<file path="src/rtl/overflow_irq_ctrl.sv">
// overflow_irq_ctrl
// Collects per-channel overflow pulses into sticky SR flags, counts overflow
// events per channel with saturating counters, and presents one pending
// channel at a time to a consumer through a round-robin grant FSM.
//
// Ports
//   clk        sole clock, all state updates on posedge
//   rst        synchronous active-high reset
//   en         grant enable, low only blocks new grants
//   ovf_set    per-channel overflow pulse (set input of the flag)
//   ovf_clr    per-channel software clear (reset input of the flag)
//   cnt_clr    clears all event counters
//   irq_valid  registered, high while a channel is granted
//   irq_id     registered, index of the granted channel
//   irq_ack    consumer acknowledge of the presented channel
//   flags      registered sticky overflow flags
//   cnt_sel    counter read select
//   cnt_out    combinational read of the selected counter
module overflow_irq_ctrl #(
  parameter int NCH = 4,
  parameter int CW  = 8
) (
  input  logic                    clk,
  input  logic                    rst,
  input  logic                    en,
  input  logic [NCH-1:0]          ovf_set,
  input  logic [NCH-1:0]          ovf_clr,
  input  logic                    cnt_clr,
  output logic                    irq_valid,
  output logic [$clog2(NCH)-1:0]  irq_id,
  input  logic                    irq_ack,
  output logic [NCH-1:0]          flags,
  input  logic [$clog2(NCH)-1:0]  cnt_sel,
  output logic [CW-1:0]           cnt_out
);

  localparam int IW = $clog2(NCH);

  typedef enum logic [1:0] {
    IDLE  = 2'd0,
    GRANT = 2'd1,
    HOLD  = 2'd2
  } state_e;

  state_e          state_q;
  logic            irq_valid_q;
  logic [IW-1:0]   irq_id_q;
  logic [IW-1:0]   ptr_q;
  logic [NCH-1:0]  flags_q;
  logic [NCH-1:0]  flags_d;
  logic [NCH-1:0]  ack_clr_d;
  logic [CW-1:0]   cnt_q [NCH];
  logic [CW-1:0]   cnt_d [NCH];
  logic [IW-1:0]   rr_idx_d [NCH];
  logic [IW-1:0]   pick_id_d;

  // Acknowledge clears only the channel currently presented in GRANT.
  always_comb begin
    ack_clr_d = '0;
    if (state_q == GRANT && irq_ack) begin
      ack_clr_d[irq_id_q] = 1'b1;
    end else begin
      ack_clr_d = '0;
    end
  end

  // SR flag update: a set in the same cycle beats either kind of clear.
  always_comb begin
    flags_d = ovf_set | (flags_q & ~ovf_clr & ~ack_clr_d);
  end

  // Search order: rr_idx_d[k] = (ptr + 1 + k) mod NCH, computed without
  // widening by comparing ptr against the distance to the wrap point.
  always_comb begin
    for (int k = 0; k < NCH; k++) begin
      if (ptr_q >= IW'(NCH - 1 - k)) begin
        rr_idx_d[k] = ptr_q - IW'(NCH - 1 - k);
      end else begin
        rr_idx_d[k] = ptr_q + IW'(k + 1);
      end
    end
  end

  // Walk the search order backwards so the earliest set candidate wins.
  always_comb begin
    pick_id_d = '0;
    for (int k = NCH - 1; k >= 0; k--) begin
      pick_id_d = flags_q[rr_idx_d[k]] ? rr_idx_d[k] : pick_id_d;
    end
  end

  // Saturating event counters; a clear coinciding with an event leaves 1.
  always_comb begin
    for (int i = 0; i < NCH; i++) begin
      if (cnt_clr) begin
        cnt_d[i] = ovf_set[i] ? CW'(1) : '0;
      end else if (ovf_set[i] && (cnt_q[i] != '1)) begin
        cnt_d[i] = cnt_q[i] + CW'(1);
      end else begin
        cnt_d[i] = cnt_q[i];
      end
    end
  end

  // Counter read port; selects beyond NCH read as zero.
  always_comb begin
    if (int'(cnt_sel) < NCH) begin
      cnt_out = cnt_q[cnt_sel];
    end else begin
      cnt_out = '0;
    end
  end

  // Flag and counter registers.
  always_ff @(posedge clk) begin
    if (rst) begin
      flags_q <= '0;
      for (int i = 0; i < NCH; i++) begin
        cnt_q[i] <= '0;
      end
    end else begin
      flags_q <= flags_d;
      for (int i = 0; i < NCH; i++) begin
        cnt_q[i] <= cnt_d[i];
      end
    end
  end

  // Grant FSM with registered irq_valid/irq_id; ptr holds the last acked
  // channel so the next search starts just after it.
  always_ff @(posedge clk) begin
    if (rst) begin
      state_q     <= IDLE;
      irq_valid_q <= 1'b0;
      irq_id_q    <= '0;
      ptr_q       <= IW'(NCH - 1);
    end else begin
      case (state_q)
        IDLE: begin
          if (en && (|flags_q)) begin
            irq_id_q    <= pick_id_d;
            irq_valid_q <= 1'b1;
            state_q     <= GRANT;
          end else begin
            irq_valid_q <= 1'b0;
          end
        end
        GRANT: begin
          if (irq_ack) begin
            ptr_q       <= irq_id_q;
            irq_valid_q <= 1'b0;
            state_q     <= HOLD;
          end else if (ovf_clr[irq_id_q] && !ovf_set[irq_id_q]) begin
            // Software cleared the presented flag: withdraw, keep ptr.
            irq_valid_q <= 1'b0;
            state_q     <= IDLE;
          end else begin
            irq_valid_q <= 1'b1;
          end
        end
        HOLD: begin
          irq_valid_q <= 1'b0;
          state_q     <= IDLE;
        end
        default: begin
          irq_valid_q <= 1'b0;
          state_q     <= IDLE;
        end
      endcase
    end
  end

  assign irq_valid = irq_valid_q;
  assign irq_id    = irq_id_q;
  assign flags     = flags_q;

endmodule

</file>
<file path="config.mk">
export PLATFORM = asap7
export DESIGN_NAME = overflow_irq_ctrl
export DESIGN_NICKNAME = d
export VERILOG_FILES = /design/src/rtl/overflow_irq_ctrl.sv
export SDC_FILE = /design/constraint.sdc
export NUM_CORES = 1
export LEC_CHECK = 0
export BUFFER_PORTS_ARGS = -buffer_cell BUFx4_ASAP7_75t_R
export CAP_MARGIN = 20
export CORE_ASPECT_RATIO = 0.5
export CORE_MARGIN = 0.5
export CORE_UTILIZATION = 45
export CORNER = BC
export DETAILED_ROUTE_END_ITERATION = 10
export PLACE_DENSITY = 0.74
export SYNTH_ARGS = -nofsm -noshare
export SYNTH_HDL_FRONTEND = slang
export SYNTH_SLANG_ARGS = --single-unit
</file>
<file path="constraint.sdc">
# times in ps, capacitances in fF
create_clock -name clk -period 169 [get_ports clk]
set_clock_uncertainty 10 [all_clocks]
set_input_delay 16.9 -clock clk [delete_from_list [all_inputs] [get_ports clk]]
set_output_delay 16.9 -clock clk [all_outputs]
set_load 5 [all_outputs]
</file>
<file path="asap7_excerpts/config.mk">
# Some lines of asap7/config.mk
# A value set with ?= is a default, which the design's own settings replace.
export DONT_USE_CELLS          = *x1p*_ASAP7* *xp*_ASAP7*
export DONT_USE_CELLS          += SDF* ICG*
export PLACE_DENSITY ?= 0.60
export MIN_ROUTING_LAYER       ?= M2
export MIN_CLK_ROUTING_LAYER   ?= M4
export MAX_ROUTING_LAYER       ?= M7
</file>
<file path="asap7_excerpts/tech.lef">
# Some lines of asap7/lef/asap7_tech_1x_201209.lef
LAYER M2
  TYPE ROUTING ;
  DIRECTION HORIZONTAL ;
  WIDTH 0.018 ;
  PITCH 0.045 0.036 ;
END M2
LAYER M3
  TYPE ROUTING ;
  DIRECTION VERTICAL ;
  PITCH 0.036 ;
  WIDTH 0.018 ;
END M3
LAYER M4
  TYPE ROUTING ;
  DIRECTION HORIZONTAL ;
  PITCH 0.048 ;
  WIDTH 0.024 ;
END M4
LAYER M5
  TYPE ROUTING ;
  DIRECTION VERTICAL ;
  PITCH 0.048 ;
  WIDTH 0.024 ;
END M5
LAYER M6
  TYPE ROUTING ;
  DIRECTION HORIZONTAL ;
  PITCH 0.064 ;
  WIDTH 0.032 ;
END M6
LAYER M7
  TYPE ROUTING ;
  DIRECTION VERTICAL ;
  PITCH 0.064 ;
  WIDTH 0.032 ;
  TYPE ROUTING ;
  DIRECTION VERTICAL ;
END M7
# Some lines of asap7/lef/asap7sc7p5t_28_R_1x_220121a.lef
SITE asap7sc7p5t
  CLASS CORE ;
  SIZE 0.054 BY 0.270 ;
END asap7sc7p5t
</file>
<file path="asap7_excerpts/setRC.tcl">
# Some lines of asap7/setRC.tcl
# kohm/um and fF/um, for estimates until the routed wires are extracted.
set_layer_rc -layer M2 -resistance 4.62311E-02 -capacitance 1.84542E-01
set_layer_rc -layer M3 -resistance 3.63251E-02 -capacitance 1.53955E-01
set_layer_rc -layer M4 -resistance 2.03083E-02 -capacitance 1.89434E-01
set_layer_rc -layer M5 -resistance 1.93005E-02 -capacitance 1.71593E-01
set_layer_rc -layer M6 -resistance 1.18619E-02 -capacitance 1.76146E-01
set_layer_rc -layer M7 -resistance 1.25311E-02 -capacitance 1.47030E-01
set_wire_rc -signal -resistance 3.23151E-02 -capacitance 1.73323E-01
set_wire_rc -clock -resistance 5.13971E-02 -capacitance 1.44549E-01
</file>
<file path="asap7_excerpts/cells.lib">
/* Excerpt of the cell library that the flow read, with its values unchanged. Cells: for some kinds
   of gate, the type with the most total area after synthesis (run 1). Some cells of the worst setup
   path after synthesis (run 1) are included. Some of that path's arcs have their delay table, with
   only the index points near the path's slews and loads. All files have the units and conditions of
   the first. Other cells, attributes and tables are omitted. */
/* asap7/lib/NLDM/asap7sc7p5t_AO_RVT_FF_nldm_211120.lib.gz */
library (asap7sc7p5t_AO_RVT_FF_nldm_211120) {
  delay_model : table_lookup;
  capacitive_load_unit (1,ff);
  leakage_power_unit : "1pW";
  time_unit : "1ps";
  voltage_unit : "1V";
  nom_temperature : 0;
  nom_voltage : 0.77;
  operating_conditions (PVT_0P77V_0C) {
    process : 1;
    temperature : 0;
    voltage : 0.77;
  }
  lu_table_template (delay_template_7x7_x1) {
    variable_1 : input_net_transition;
    variable_2 : total_output_net_capacitance;
  }
  cell (AO21x1_ASAP7_75t_R) {
    area : 0.08748;
    leakage_power () {
      value : 82.0151;
    }
    pin (Y) {
      direction : output;
      function : "(A1 * A2) + (B)";
      max_capacitance : 46.08;
    }
    pin (A1) {
      direction : input;
      capacitance : 0.620008;
      rise_capacitance : 0.620008;
      fall_capacitance : 0.611597;
    }
    pin (A2) {
      direction : input;
      capacitance : 0.634173;
      rise_capacitance : 0.634173;
      fall_capacitance : 0.634001;
    }
    pin (B) {
      direction : input;
      capacitance : 0.634463;
      rise_capacitance : 0.626818;
      fall_capacitance : 0.634463;
    }
  }
  cell (AOI21x1_ASAP7_75t_R) {
    area : 0.11664;
    pin (Y) {
      direction : output;
      function : "(!A1 * !B) + (!A2 * !B)";
      max_capacitance : 23.04;
      timing () {
        related_pin : "A2";
        timing_sense : negative_unate;
        timing_type : combinational;
        cell_rise (delay_template_7x7_x1) {
          index_1 ("10, 20");
          index_2 ("0.36, 0.72");
          values ( \
            "7.76555, 8.77546", \
            "9.39493, 10.5845" \
          );
        }
      }
    }
    pin (A1) {
      direction : input;
      capacitance : 1.23979;
      rise_capacitance : 1.22328;
      fall_capacitance : 1.23979;
    }
    pin (A2) {
      direction : input;
      capacitance : 1.08977;
      rise_capacitance : 1.08884;
      fall_capacitance : 1.08977;
    }
    pin (B) {
      direction : input;
      capacitance : 1.24162;
      rise_capacitance : 1.24162;
      fall_capacitance : 1.23913;
    }
  }
}
/* asap7/lib/NLDM/asap7sc7p5t_INVBUF_RVT_FF_nldm_220122.lib.gz */
library (asap7sc7p5t_INVBUF_RVT_FF_nldm_211120) {
  cell (INVx1_ASAP7_75t_R) {
    area : 0.04374;
    leakage_power () {
      value : 32.6162;
    }
    pin (Y) {
      direction : output;
      function : "!A";
      max_capacitance : 46.08;
    }
    pin (A) {
      direction : input;
      capacitance : 0.683716;
      rise_capacitance : 0.683678;
      fall_capacitance : 0.683716;
    }
  }
}
/* asap7/lib/NLDM/asap7sc7p5t_OA_RVT_FF_nldm_211120.lib.gz */
library (asap7sc7p5t_OA_RVT_FF_nldm_211120) {
  cell (OA211x2_ASAP7_75t_R) {
    area : 0.11664;
    leakage_power () {
      value : 109.87;
    }
    pin (Y) {
      direction : output;
      function : "(A1 * B * C) + (A2 * B * C)";
      max_capacitance : 92.16;
    }
    pin (A1) {
      direction : input;
      capacitance : 0.541166;
      rise_capacitance : 0.536639;
      fall_capacitance : 0.541166;
    }
    pin (A2) {
      direction : input;
      capacitance : 0.570419;
      rise_capacitance : 0.570067;
      fall_capacitance : 0.570419;
    }
    pin (B) {
      direction : input;
      capacitance : 0.437017;
      rise_capacitance : 0.437017;
      fall_capacitance : 0.430291;
    }
    pin (C) {
      direction : input;
      capacitance : 0.447261;
      rise_capacitance : 0.447261;
      fall_capacitance : 0.439142;
    }
  }
}
/* asap7/lib/NLDM/asap7sc7p5t_SIMPLE_RVT_FF_nldm_211120.lib.gz */
library (asap7sc7p5t_SIMPLE_RVT_FF_nldm_250407) {
  lu_table_template (delay_template_7x7) {
    variable_1 : input_net_transition;
    variable_2 : total_output_net_capacitance;
  }
  cell (NOR2x1_ASAP7_75t_R) {
    area : 0.08748;
    cell_leakage_power : 45.8729;
    leakage_power () {
      value : 45.8729;
    }
    pin (Y) {
      direction : output;
      function : "(!A * !B)";
      max_capacitance : 46.08;
    }
    pin (A) {
      direction : input;
      capacitance : 1.08944;
      rise_capacitance : 1.05275;
      fall_capacitance : 1.08944;
    }
    pin (B) {
      direction : input;
      capacitance : 1.10419;
      rise_capacitance : 1.10419;
      fall_capacitance : 1.10223;
    }
  }
  cell (OR3x1_ASAP7_75t_R) {
    area : 0.08748;
    pin (Y) {
      direction : output;
      function : "(A) + (B) + (C)";
      max_capacitance : 46.08;
      timing () {
        related_pin : "C";
        timing_sense : positive_unate;
        timing_type : combinational;
        cell_fall (delay_template_7x7) {
          index_1 ("10, 20, 40");
          index_2 ("0.72, 1.44");
          values ( \
            "20.6325, 23.1986", \
            "22.3352, 24.8895", \
            "24.8863, 27.5249" \
          );
        }
      }
    }
    pin (A) {
      direction : input;
      capacitance : 0.653695;
      rise_capacitance : 0.653695;
      fall_capacitance : 0.652467;
    }
    pin (B) {
      direction : input;
      capacitance : 0.613187;
      rise_capacitance : 0.60146;
      fall_capacitance : 0.613187;
    }
    pin (C) {
      direction : input;
      capacitance : 0.646268;
      rise_capacitance : 0.633163;
      fall_capacitance : 0.646268;
    }
  }
  cell (OR3x2_ASAP7_75t_R) {
    area : 0.10206;
    pin (Y) {
      direction : output;
      function : "(A) + (B) + (C)";
      max_capacitance : 92.16;
      timing () {
        related_pin : "C";
        timing_sense : positive_unate;
        timing_type : combinational;
        cell_fall (delay_template_7x7) {
          index_1 ("20, 40");
          index_2 ("2.88, 5.76, 11.52");
          values ( \
            "29.9376, 34.6591, 42.5824", \
            "32.9546, 37.7433, 45.7129" \
          );
        }
      }
    }
    pin (A) {
      direction : input;
      capacitance : 0.654571;
      rise_capacitance : 0.654571;
      fall_capacitance : 0.653536;
    }
    pin (B) {
      direction : input;
      capacitance : 0.613134;
      rise_capacitance : 0.601292;
      fall_capacitance : 0.613134;
    }
    pin (C) {
      direction : input;
      capacitance : 0.643408;
      rise_capacitance : 0.630368;
      fall_capacitance : 0.643408;
    }
  }
  cell (OR4x1_ASAP7_75t_R) {
    area : 0.10206;
    pin (Y) {
      direction : output;
      function : "(A) + (B) + (C) + (D)";
      max_capacitance : 46.08;
      timing () {
        related_pin : "C";
        timing_sense : positive_unate;
        timing_type : combinational;
        cell_fall (delay_template_7x7) {
          index_1 ("20, 40, 80");
          index_2 ("2.88, 5.76, 11.52");
          values ( \
            "35.2469, 43.1719, 57.2928", \
            "38.3894, 46.3987, 60.5524", \
            "43.2666, 51.441, 65.8672" \
          );
        }
      }
    }
    pin (A) {
      direction : input;
      capacitance : 0.65693;
      rise_capacitance : 0.65693;
      fall_capacitance : 0.65538;
    }
    pin (B) {
      direction : input;
      capacitance : 0.613645;
      rise_capacitance : 0.602144;
      fall_capacitance : 0.613645;
    }
    pin (C) {
      direction : input;
      capacitance : 0.612334;
      rise_capacitance : 0.599666;
      fall_capacitance : 0.612334;
    }
    pin (D) {
      direction : input;
      capacitance : 0.630443;
      rise_capacitance : 0.61667;
      fall_capacitance : 0.630443;
    }
  }
}
/* asap7/lib/NLDM/asap7sc7p5t_SEQ_RVT_FF_nldm_220123.lib */
library (asap7sc7p5t_SEQ_RVT_FF_nldm_220123) {
  lu_table_template (delay_template_7x7) {
    variable_1 : input_net_transition;
    variable_2 : total_output_net_capacitance;
  }
  cell (DFFHQNx1_ASAP7_75t_R) {
    area : 0.2916;
    leakage_power () {
      value : 150.698;
    }
    pin (QN) {
      direction : output;
      function : "IQN";
      max_capacitance : 46.08;
      timing () {
        related_pin : "CLK";
        timing_sense : non_unate;
        timing_type : rising_edge;
        cell_fall (delay_template_7x7) {
          index_1 ("5, 10");
          index_2 ("2.88, 5.76");
          values ( \
            "41.5655, 50.4255", \
            "43.095, 51.954" \
          );
        }
      }
    }
    pin (CLK) {
      direction : input;
      capacitance : 0.52201;
      rise_capacitance : 0.517449;
      fall_capacitance : 0.52201;
    }
    pin (D) {
      direction : input;
      capacitance : 0.62135;
      rise_capacitance : 0.62135;
      fall_capacitance : 0.619256;
    }
    ff (IQN,IQNN) {
      clocked_on : "CLK";
      next_state : "!D";
    }
  }
}
</file>
Use of the excerpt's cells after synthesis (run 1)
{ "synth_cell_usage": {"columns": ["lib_cell", "count", "area_um2"], "rows": [
  ["DFFHQNx1", 43, 12.539],
  ["AO21x1", 27, 2.362],
  ["OA211x2", 18, 2.100],
  ["INVx1", 44, 1.925],
  ["NOR2x1", 22, 1.925],
  ["OR3x1", 12, 1.050],
  ["OR4x1", 9, 0.919],
  ["AOI21x1", 6, 0.700],
  ["OR3x2", 1, 0.102],
  ["types not in the excerpt (18)", 116, 12.510],
  ["total", 298, 36.129]
]} }

Slew, load and delay along the worst setup path after synthesis (run 1)
No wires, ideal clock.
{ "synth_path_start": {"path_type": "reg2reg", "launch_clk_at_ps": 0.0} }
{ "synth_path_arcs": {"columns": ["lib_cell", "arc", "edge_in_out", "in_slew_ps", "load_fF", "arc_delay_ps", "t_out_ps"], "rows": [
  ["DFFHQNx1", "CLK->QN", "rise->fall", 0.0, 4.39, 44.7, 44.7],
  ["OR4x1", "C->Y", "fall->fall", 31.8, 3.49, 38.8, 83.5],
  ["OR3x2", "C->Y", "fall->fall", 23.8, 4.65, 33.4, 116.9],
  ["OR3x1", "C->Y", "fall->fall", 18.5, 1.09, 23.4, 140.3],
  ["AOI21x1", "A2->Y", "fall->rise", 10.5, 0.62, 8.6, 148.9]
]} }
{ "synth_path_end": {"t_arrival_ps": 148.9, "t_required_ps": 144.4, "path_slack_ps": -4.5} }

==> metrics.txt, run 1 <==
Longest Clk Path Bufs=2; num ports=30; FP Rows=23; Yosys top cell area share=34.7%; IO buf count=29; initial DRC count=97; drt via density=6.97; Total Routing Usage GR=9.67%; Tot Pwr=0.829 mW; htree depth=2; max_slew headroom=82.3%; via count=3024; worst-path fanout max=2; Avg WL per Cell=1.76 um; fmax=5150 MHz; Synth top cells by count=44 x INVx1, 43 x DFFHQNx1, 27 x AO21x1, 22 x NOR2x1, 18 x OA211x2; most common cell in the netlist=INVx1; Critical Path Source Type=flip-flop; pin count of the biggest net entering global routing=33; Setup Slack @ Placement=1.87 ps; Starting Density=46.2%; Layout area overhead=29.0%; Filler cells=402; Seq/Total Area, Yosys=34.7%; peak supply drop=7050 uV; Seq cells post-synth=43; Worst-Skew Late Latency=42 ps; Unique masters post-synth=27; max-capacitance violation count=0; reg2reg setup slack=-2 ps; Die W=13.7 um; M4 wire length=64 um; Final min period=194 ps; wirelength, routed=763 um; root buf cell=BUFx4; Residual DRC=0; Critical Path AT=167 ps; mapped cell area=36.1 um2; Mapped Cells=298; Post-synth ARST share=0%; M2 wire length=307 um; RePlAce Congestion=0.555; Die ar.=100 um2; Synth area leaders=DFFHQNx1 35%, AO21x1 6.5%, OA211x2 5.8%; required time of the critical path=142 ps; Syn Nets=313; fin. max-slew vios=0; PnR worst setup slack=-25.1 ps; TritonCTS clock tree=done; cell accounting for the most synthesized area=DFFHQNx1; FF/Latch Area=12.6 um2; kind of critical path=flip-flop to primary output; number of global-route vias before repair=2806; Lkg Pwr=32.7 nW; Mean Syn Cell Area=0.121 um2; Hold Crit Class=input port to flip-flop; Final period util=115%; First-pass DRT Iterations=3; M3 wire length=374 um; height of the die=7.34 um; HPWL after DPL=545 um; status=complete, but fails checks; total gr overflow=0; CTS buffer count=5; Ys Warns=1; ANT nets after route=0; DR top layer=M5; RSZ-0062 raised after global routing=yes; ys flop type=DFFHQNx1; share of cells above drive strength 1=42.8%; failing checks=setup timing; antenna diode count=0; area of the multi-input gates=20.7 um2; Pwr Density=17800 nW/um2; Clock transition at path regs=18 ps; Core Region=78.1 um2; final setup fails=10; Final Core Density=59.7%; Critical Path Sink Type=primary output; first-pass GRT wire length=1220 um; Worst Max-Slew Pin Slew=56.5 ps; Sink Count=43; Hold Fails Final Rpt=0; fin nets=402
state kept, by name, summed over array words and instances, names as in the netlist:
signal / flops
flags: 4
state_q: 2
irq_valid: 1
cnt_q: 32
ptr_q: 2
irq_id: 2
metal layers:
layer / vias to the layer above / global-route usage [%]
M1: 1216 / -
M2: 1623 / 22.2
M3: 159 / 19.9
M4: 26 / 2.56
M5: 0 / 2.36
M6: 0 / 0
M7: - / 0
area by class of cell:
cell class	instances	share of cell area [%]
clock buffer	8	1.91
inverter	44	4.22
multi-input combinational	195	44.4
sequential	43	27.0
tap	46	2.88
timing repair buffer	98	19.7
power breakdown:
group          total [mW]  internal, mW  leakage [nW]  switching, mW
Sequential          0.407         0.395          7.04         0.0119
Combinational       0.170        0.0853          24.9         0.0843
Clock               0.252         0.126         0.696          0.126
Total               0.829         0.606          32.7          0.222
placed cells by master (no fill, tap or decap):
cell type,Yosys,final
INVx1,44,41
AND5x1,5,4
AO21x1,27,27
AND2x2,10,10
AO211x2,1,1
BUFx2,16,18
OR4x1,9,9
DFFHQNx2,0,2
AOI211x1,7,7
OR3x1,12,12
OA211x2,18,18
DFFHQNx1,43,41
XNOR2x2,6,6
AND4x1,11,11
NAND3x1,4,4
NOR3x1,2,2
AND3x1,9,9
INVx2,0,3
NAND2x1,15,15
NOR2x1,22,22
AO32x1,3,3
BUFx4,0,26
OAI21x1,7,7
BUFx12,0,1
BUFx3,0,52
OR3x2,1,1
BUFx6f,0,9
OR2x2,4,4
AND5x2,0,1
AO222x2,1,1
AOI21x1,6,6
AO22x1,2,2
OA21x2,12,12
AND3x2,1,1
cells by family (layout without fill, tap and decap cells):
kind of cell / count (synthesis) / after routing / synth area share [%]
DFF: 43 / 43 / 34.7
xor gates and xnor gates: 6 / 6 / 2.66
AOI/OAI and AO/OA: 84 / 84 / 26.2
buffers and inverters: 60 / 150 / 8.56
and+or+nand+nor: 105 / 105 / 27.9
path summary, 6_finish.rpt:
path,start,to,cells after the start
hold reg to reg,cnt_q[3][3]$_SDFFE_PP0P_,cnt_q[3][3]$_SDFFE_PP0P_,1
hold / removal,ovf_clr[2],flags[2]$_SDFF_PP0_,4
setup / recovery,cnt_q[2][6]$_SDFFE_PP0P_,cnt_out[6],5
setup reg to reg,cnt_q[2][5]$_SDFFE_PP0P_,cnt_q[2][2]$_SDFFE_PP0P_,5
per-stage QoR:
step                      hold WS (ps)  TNS [ps]  std cells  instance area [um2]
after floorplan                   13.7     -6.80        298                 36.1
after global placement            25.5         0        387                 41.9
after detailed placement          25.5         0        387                 41.9
after CTS                        0.551      -175        423                 45.4
after global routing             0.246      -217        434                 46.6
final                             1.18      -172        434                 46.6
critical path, stage by stage, from the launching register on:
cell and delay (ps):
DFFHQNx1 41, BUFx3 16, NAND2x1 6, OA211x2 27
AO21x1 19, BUFx6f 15
repair_timing:
item	CTS	global route
pin swaps	3	16
hold buffers	16	0
hold endpoints to repair	13	0
endpoints found under the setup margin	8	20
gates cloned	0	0
gates resized for setup	19	3
setup buffers	14	12
Power figures use the tool's default switching activity.
==> inputs of run 2 (changes only) <==
CELL_PAD_IN_SITES_DETAIL_PLACEMENT = 1   (was not set)
CELL_PAD_IN_SITES_GLOBAL_PLACEMENT = 2   (was not set)
CORE_UTILIZATION = 35   (was 45)
CTS_BUF_LIST = BUFx4_ASAP7_75t_R BUFx8_ASAP7_75t_R   (was not set)
PLACE_DENSITY = 0.85   (was 0.74)
==> run 2 against run 1 <==
Compared with the run above: the run still ends with setup timing unresolved; setup slack got worse by 1.5 ps; power decreased by 4.1%; wire length increased by 13%; sequential cell count unchanged; clock power decreased by 15%; largest power group unchanged; highest routed layer unchanged; sequential share of layout area decreased by 0.24 points; largest cell class unchanged; critical path depth unchanged; cell area increased by 0.91%; die area increased by 25%; global-route usage decreased by 0.95 points; combinational power increased by 2%.
==> metrics.txt, run 2 (synthesized netlist as in run 1, its figures left out) <==
Hold Crit Class=input port to flip-flop; worst-path fanout max=2; Clock transition at path regs=18 ps; Worst Hold Path Cells=3; Final min period=196 ps; final cell count without fillers=438; Pint=0.570 mW; Sw Ratio=28.3%; Critical Path Source Type=flip-flop; initial DRC count=63; Longest Clk Path Bufs=2; First-pass DRT Iterations=3; kind of critical path=flip-flop to primary output; RSZ-0062 raised after global routing=yes; num ports=30; Worst R2R Path Depth=5; Hold Fails Final Rpt=0; Starting Density=36.0%; Core Region=100 um2; final setup fails=12; setup_tns=-183 ps; Lkg Pwr=32.5 nW; placed cell count=397; Critical Path AT=169 ps; Avg WL per Cell=1.96 um; Tot Pwr=0.795 mW; fin. max-slew vios=0; most common cell after layout, fill and taps aside=BUFx3; M3 global-route usage=17.2%; max reg flops=32; required time of the critical path=142 ps; Worst Hold Endpoint=flags[2]$_SDFF_PP0_; Filler cells=686; height of the die=8.18 um; Critical R2R Launch=cnt_q[0][6]$_SDFFE_PP0P_; HP Start=ovf_set[2]; Sink Count=43; PnR worst setup slack=-26.7 ps; number of global-route vias before repair=2978; share of cells above drive strength 1=43.5%; first-pass GRT wire length=1390 um; Comb pwr share=21.9%; Die ar.=126 um2; RePlAce Congestion=0.587; M4 Usage GRT=2.23%; FP Rows=26; wirelength, routed=859 um; Final period util=116%; peak supply drop=3740 uV; HPWL after DPL=633 um; most flop-heavy register=cnt_q; M2 Resource Use GR=20.9%; Reg power frac=51.1%; total gr overflow=0; Layout area overhead=30.2%; failing checks=setup timing; Total Routing Usage GR=8.73%; Die W=15.4 um; root buf cell=BUFx4; CTS buffer count=5; fmax=5110 MHz; GRT busiest layer=M2; fin nets=401; TritonCTS clock tree=done; drt via density=6.89; Pwr Density=16900 nW/um2; IO buf count=29; status=complete, but fails checks; reg2reg setup slack=-3 ps; R2R Path End=cnt_q[0][2]$_SDFFE_PP0P_; max-capacitance violation count=0; Net Sw Power=0.225 mW; max_slew headroom=74.5%; pin count of the biggest net entering global routing=33; most frequent cells in the layout=51 x BUFx3, 42 x INVx1, 41 x DFFHQNx1; via count=3016; ANT nets after route=0; Residual DRC=0; Worst Max-Slew Pin Slew=81.7 ps; Clock Power Share=27.0%; antenna diode count=0; htree depth=2; Worst-Skew Late Latency=42 ps; Critical Path Sink Type=primary output
run 2: critical path, stage by stage, from the launching register on:
cell,delay [ps]
DFFHQNx1,41
BUFx3,16
NAND2x1,7
OA211x2,28
AO21x1,19
BUFx6f,15
run 2: per-stage QoR:
step | instance area (um2) | setup WS [ps] | util [%] | hold WS, ps
finish | 47.0 | -26.7 | 46.8 | 0.740
global route | 47.0 | -32.3 | 46.8 | 0.469
CTS | 46.1 | -27.4 | 45.9 | 0.205
detailed placement | 42.4 | 1.66 | 42.2 | 32.6
global placement | 42.4 | 7.20 | 42.2 | 32.2
floorplan | 36.1 | -3.44 | - | 13.7
run 2: area by class of cell:
| type | instances | area [um2] | area share, % |
|---|---|---|---|
| Sequential cell | 43 | 12.6 | 26.7 |
| Multi-Input combinational cell | 195 | 21.2 | 45.0 |
| Inverter | 44 | 1.95 | 4.15 |
| Clock buffer | 6 | 0.612 | 1.30 |
| Tap cell | 52 | 1.52 | 3.22 |
| Timing Repair Buffer | 97 | 9.16 | 19.5 |
| Clock inverter | 1 | 0.0729 | 0.155 |
run 2: repair_timing:
item                                    in CTS  in global routing
pin swaps                                    8                 18
endpoints found under the setup margin      10                 21
setup buffers                               18                  5
hold buffers                                15                  0
endpoints found under the hold margin       11                  0
resized for setup                           22                  7
run 2: layer usage:
metal	up-vias	routed length, um
M2	1655	364
M7	-	0
M5	0	18
M1	1213	-
M4	27	58
M3	121	417
M6	0	0
run 2: how the worst max path moves through the flow:
stage                          endpoint                startpoint  slack (ps)  cells after the start
5_1_grt                      cnt_out[4]  cnt_q[2][4]$_SDFFE_PP0P_         -32                      5
3_5_place_dp   cnt_q[3][5]$_SDFFE_PP0P_  cnt_q[3][4]$_SDFFE_PP0P_           2                      4
2_1_floorplan  cnt_q[1][7]$_SDFFE_PP0P_  cnt_q[1][2]$_SDFFE_PP0P_          -3                      4
3_3_place_gp   cnt_q[3][5]$_SDFFE_PP0P_  cnt_q[3][4]$_SDFFE_PP0P_           7                      4
6_report                     cnt_out[4]  cnt_q[2][4]$_SDFFE_PP0P_         -27                      5
4_1_cts                      cnt_out[4]  cnt_q[2][4]$_SDFFE_PP0P_         -27                      5
run 2: power by group through the flow:
stage | registers, mW | clock network, mW | logic [mW]
after floorplan | 0.421 | 0 | 0.104
after global placement | 0.420 | 0 | 0.154
after detailed placement | 0.421 | 0 | 0.156
after CTS | 0.407 | 0.216 | 0.171
after global routing | 0.406 | 0.226 | 0.181
final | 0.406 | 0.215 | 0.174
==> inputs of run 3 (changes only) <==
ABC_AREA = 1   (was not set)
CTS_CLUSTER_SIZE = 14   (was not set)
==> run 3 against run 2 <==
Compared with the run above: the flow still finishes with violations (setup timing); global-route usage is 0.90 points higher; sequential power barely moved; cell area increased by 15%; via count rose by 8.4%; combinational power rose by 43%; sequential cell count is the same; hold slack improved by 3.1 ps; wire length rose by 15%; first-iteration DRC count down 60%; area after synthesis increased by 6.6%; largest cell class unchanged.
==> metrics.txt, run 3 <==
Setup Slack @ Placement=-21.4 ps; via count=3269; root buf cell=BUFx4; Critical Path Source Type=flip-flop; M4 wire length=55 um; RSZ-0062 raised after global routing=yes; First-pass DRT Iterations=4; HP Start=rst; IO buf count=29; ys flop type=DFFHQNx1; Avg WL per Cell=1.88 um; max reg flops=32; Longest Clk Path Bufs=2; most used cell, CP=AO21x1; most flop-heavy register=cnt_q; most common cell after layout, fill and taps aside=BUFx3; Final period util=113%; worst-path fanout max=3; cell accounting for the most synthesized area=DFFHQNx1; Synth top cells by count=54 x INVx1, 43 x AO21x1, 43 x DFFHQNx1, 35 x NAND2x1, 33 x NOR2x1; reg2reg setup slack=-19 ps; Ys Warns=1; Worst Hold Path Cells=4; kind of critical path=flip-flop to primary output; placed cell count=469; total gr overflow=0; final setup fails=30; Clock transition at path regs=19 ps; share of cells above drive strength 1=46.5%; Core Region=107 um2; Synth area leaders=DFFHQNx1 33%, AO21x1 9.8%, NAND2x1 8.0%; Die ar.=133 um2; wirelength, routed=989 um; setup_tns=-311 ps; fin nets=485; Post-synth ARST share=0%; RePlAce Congestion=0.575; M2 wire length=396 um; M3 wire length=521 um; most common cell in the netlist=INVx1; pin count of the biggest net entering global routing=18; Pwr Density=16400 nW/um2; Critical R2R Launch=cnt_q[0][1]$_SDFFE_PP0P_; Critical Path Sink Type=primary output; fin. max-slew vios=0; Total Routing Usage GR=9.63%; Mapped Cells=333; Die W=15.8 um; Setup crit start=cnt_q[3][0]$_SDFFE_PP0P_; HPWL after DPL=757 um; Starting Density=35.8%; drt via density=6.23; Final min period=192 ps; antenna diode count=0; Lkg Pwr=39.2 nW; htree depth=2; Seq/Total Area, Yosys=32.6%; Critical Path AT=165 ps; Seq cells post-synth=43; max_slew headroom=71.2%; status=complete, but fails checks; Worst-Skew Late Latency=43 ps; mapped cell area=38.5 um2; failing checks=setup timing; Worst Max-Slew Pin Slew=92.1 ps; required time of the critical path=142 ps; max-capacitance violation count=0; Worst Hold Endpoint=cnt_q[0][0]$_SDFFE_PP0P_; most frequent cells in the layout=90 x BUFx3, 49 x INVx1, 43 x AO21x1; CTS buffer count=5; Slowest cell on crit path=DFFHQNx1; height of the die=8.42 um; TritonCTS clock tree=done; Unique masters post-synth=30; peak supply drop=4420 uV; initial DRC count=25; Residual DRC=0; final cell count without fillers=525; number of global-route vias before repair=3389; fmax=5220 MHz; Worst R2R Path Depth=9; num ports=30; Yosys top cell area share=32.6%; ANT nets after route=0; PnR worst setup slack=-22.6 ps; Worst path max stage delay=42 ps; R2R Path End=cnt_q[0][5]$_SDFFE_PP0P_; Hold Fails Final Rpt=0; FP Rows=27; Sink Count=43; Syn Nets=348; crit path cell chain=BUFx3 > AO21x1 > AO21x1 > NAND2x1 > BUFx6f; Layout area overhead=40.3%; Hold Crit Class=input port to flip-flop; Mean Syn Cell Area=0.116 um2; first-pass GRT wire length=1580 um
run 3: area by class of cell:
type                    instances  area [um2]
well taps                      54        1.57
inverters                      59        2.78
flip-flops and latches         43        12.6
multi-input cells             223        23.4
fillers                       794        53.4
repair buffers                138        12.9
clock buffers                   7       0.714
clock inverters                 1      0.0583
run 3: cell families (layout without fill, tap and decap cells):
family | Yosys count | after routing | synth area share (%)
simple gates | 113 | 113 | 28.5
xor+xnor | 5 | 5 | 2.12
flops | 43 | 43 | 32.6
buf+inv | 67 | 205 | 8.63
compound gates | 105 | 105 | 28.1
run 3: per-layer routing:
metal  up-vias  GRT usage [%]  share of wire, %
M3         111           21.4                53
M5           0           1.85               1.6
M6           0              0                 0
M2        1785           20.6                40
M7           -              0                 0
M1        1353              -                 -
M4          20           2.33               5.6
run 3: critical path, delay by kind of cell, from the launching register on:
family	cells	cell delay (ps)
AOI/OAI and AO/OA	2	33
DFF	1	42
and+or+nand+nor	1	12
buffers and inverters	2	33
run 3: worst max path at each step:
stage	end	slack, ps
6_report	cnt_out[0]	-23
5_1_grt	cnt_out[0]	-28
4_1_cts	cnt_out[0]	-29
3_5_place_dp	cnt_q[1][5]$_SDFFE_PP0P_	-21
3_3_place_gp	cnt_q[1][5]$_SDFFE_PP0P_	-17
2_1_floorplan	cnt_q[0][5]$_SDFFE_PP0P_	-31
run 3: what timing repair did:
action | in CTS | in global routing
resized for setup | 29 | 7
hold buffers | 12 | 3
setup endpoints to repair | 28 | 36
hold endpoints to repair | 13 | 3
setup buffers | 23 | 10
pin swaps | 31 | 19
run 3: report_power, final:
group / switching (mW) / total [mW] / leakage (nW) / internal, mW
clock network: 0.131 / 0.232 / 0.565 / 0.101
logic: 0.131 / 0.249 / 31.5 / 0.118
registers: 0.0104 / 0.406 / 7.12 / 0.395
total: 0.272 / 0.887 / 39.2 / 0.615
run 3: metrics by stage:
step | total power [mW] | cell area, um2 | hold slack [ps] | utilization (%)
2_1_floorplan | 0.568 | 38.7 | 12.1 | -
3_3_place_gp | 0.637 | 48.0 | 30.6 | 44.7
3_5_place_dp | 0.640 | 48.0 | 30.7 | 44.7
4_1_cts | 0.880 | 52.7 | 0.175 | 49.0
5_1_grt | 0.910 | 54.0 | 2.91 | 50.3
6_report | 0.887 | 54.0 | 3.88 | 50.3
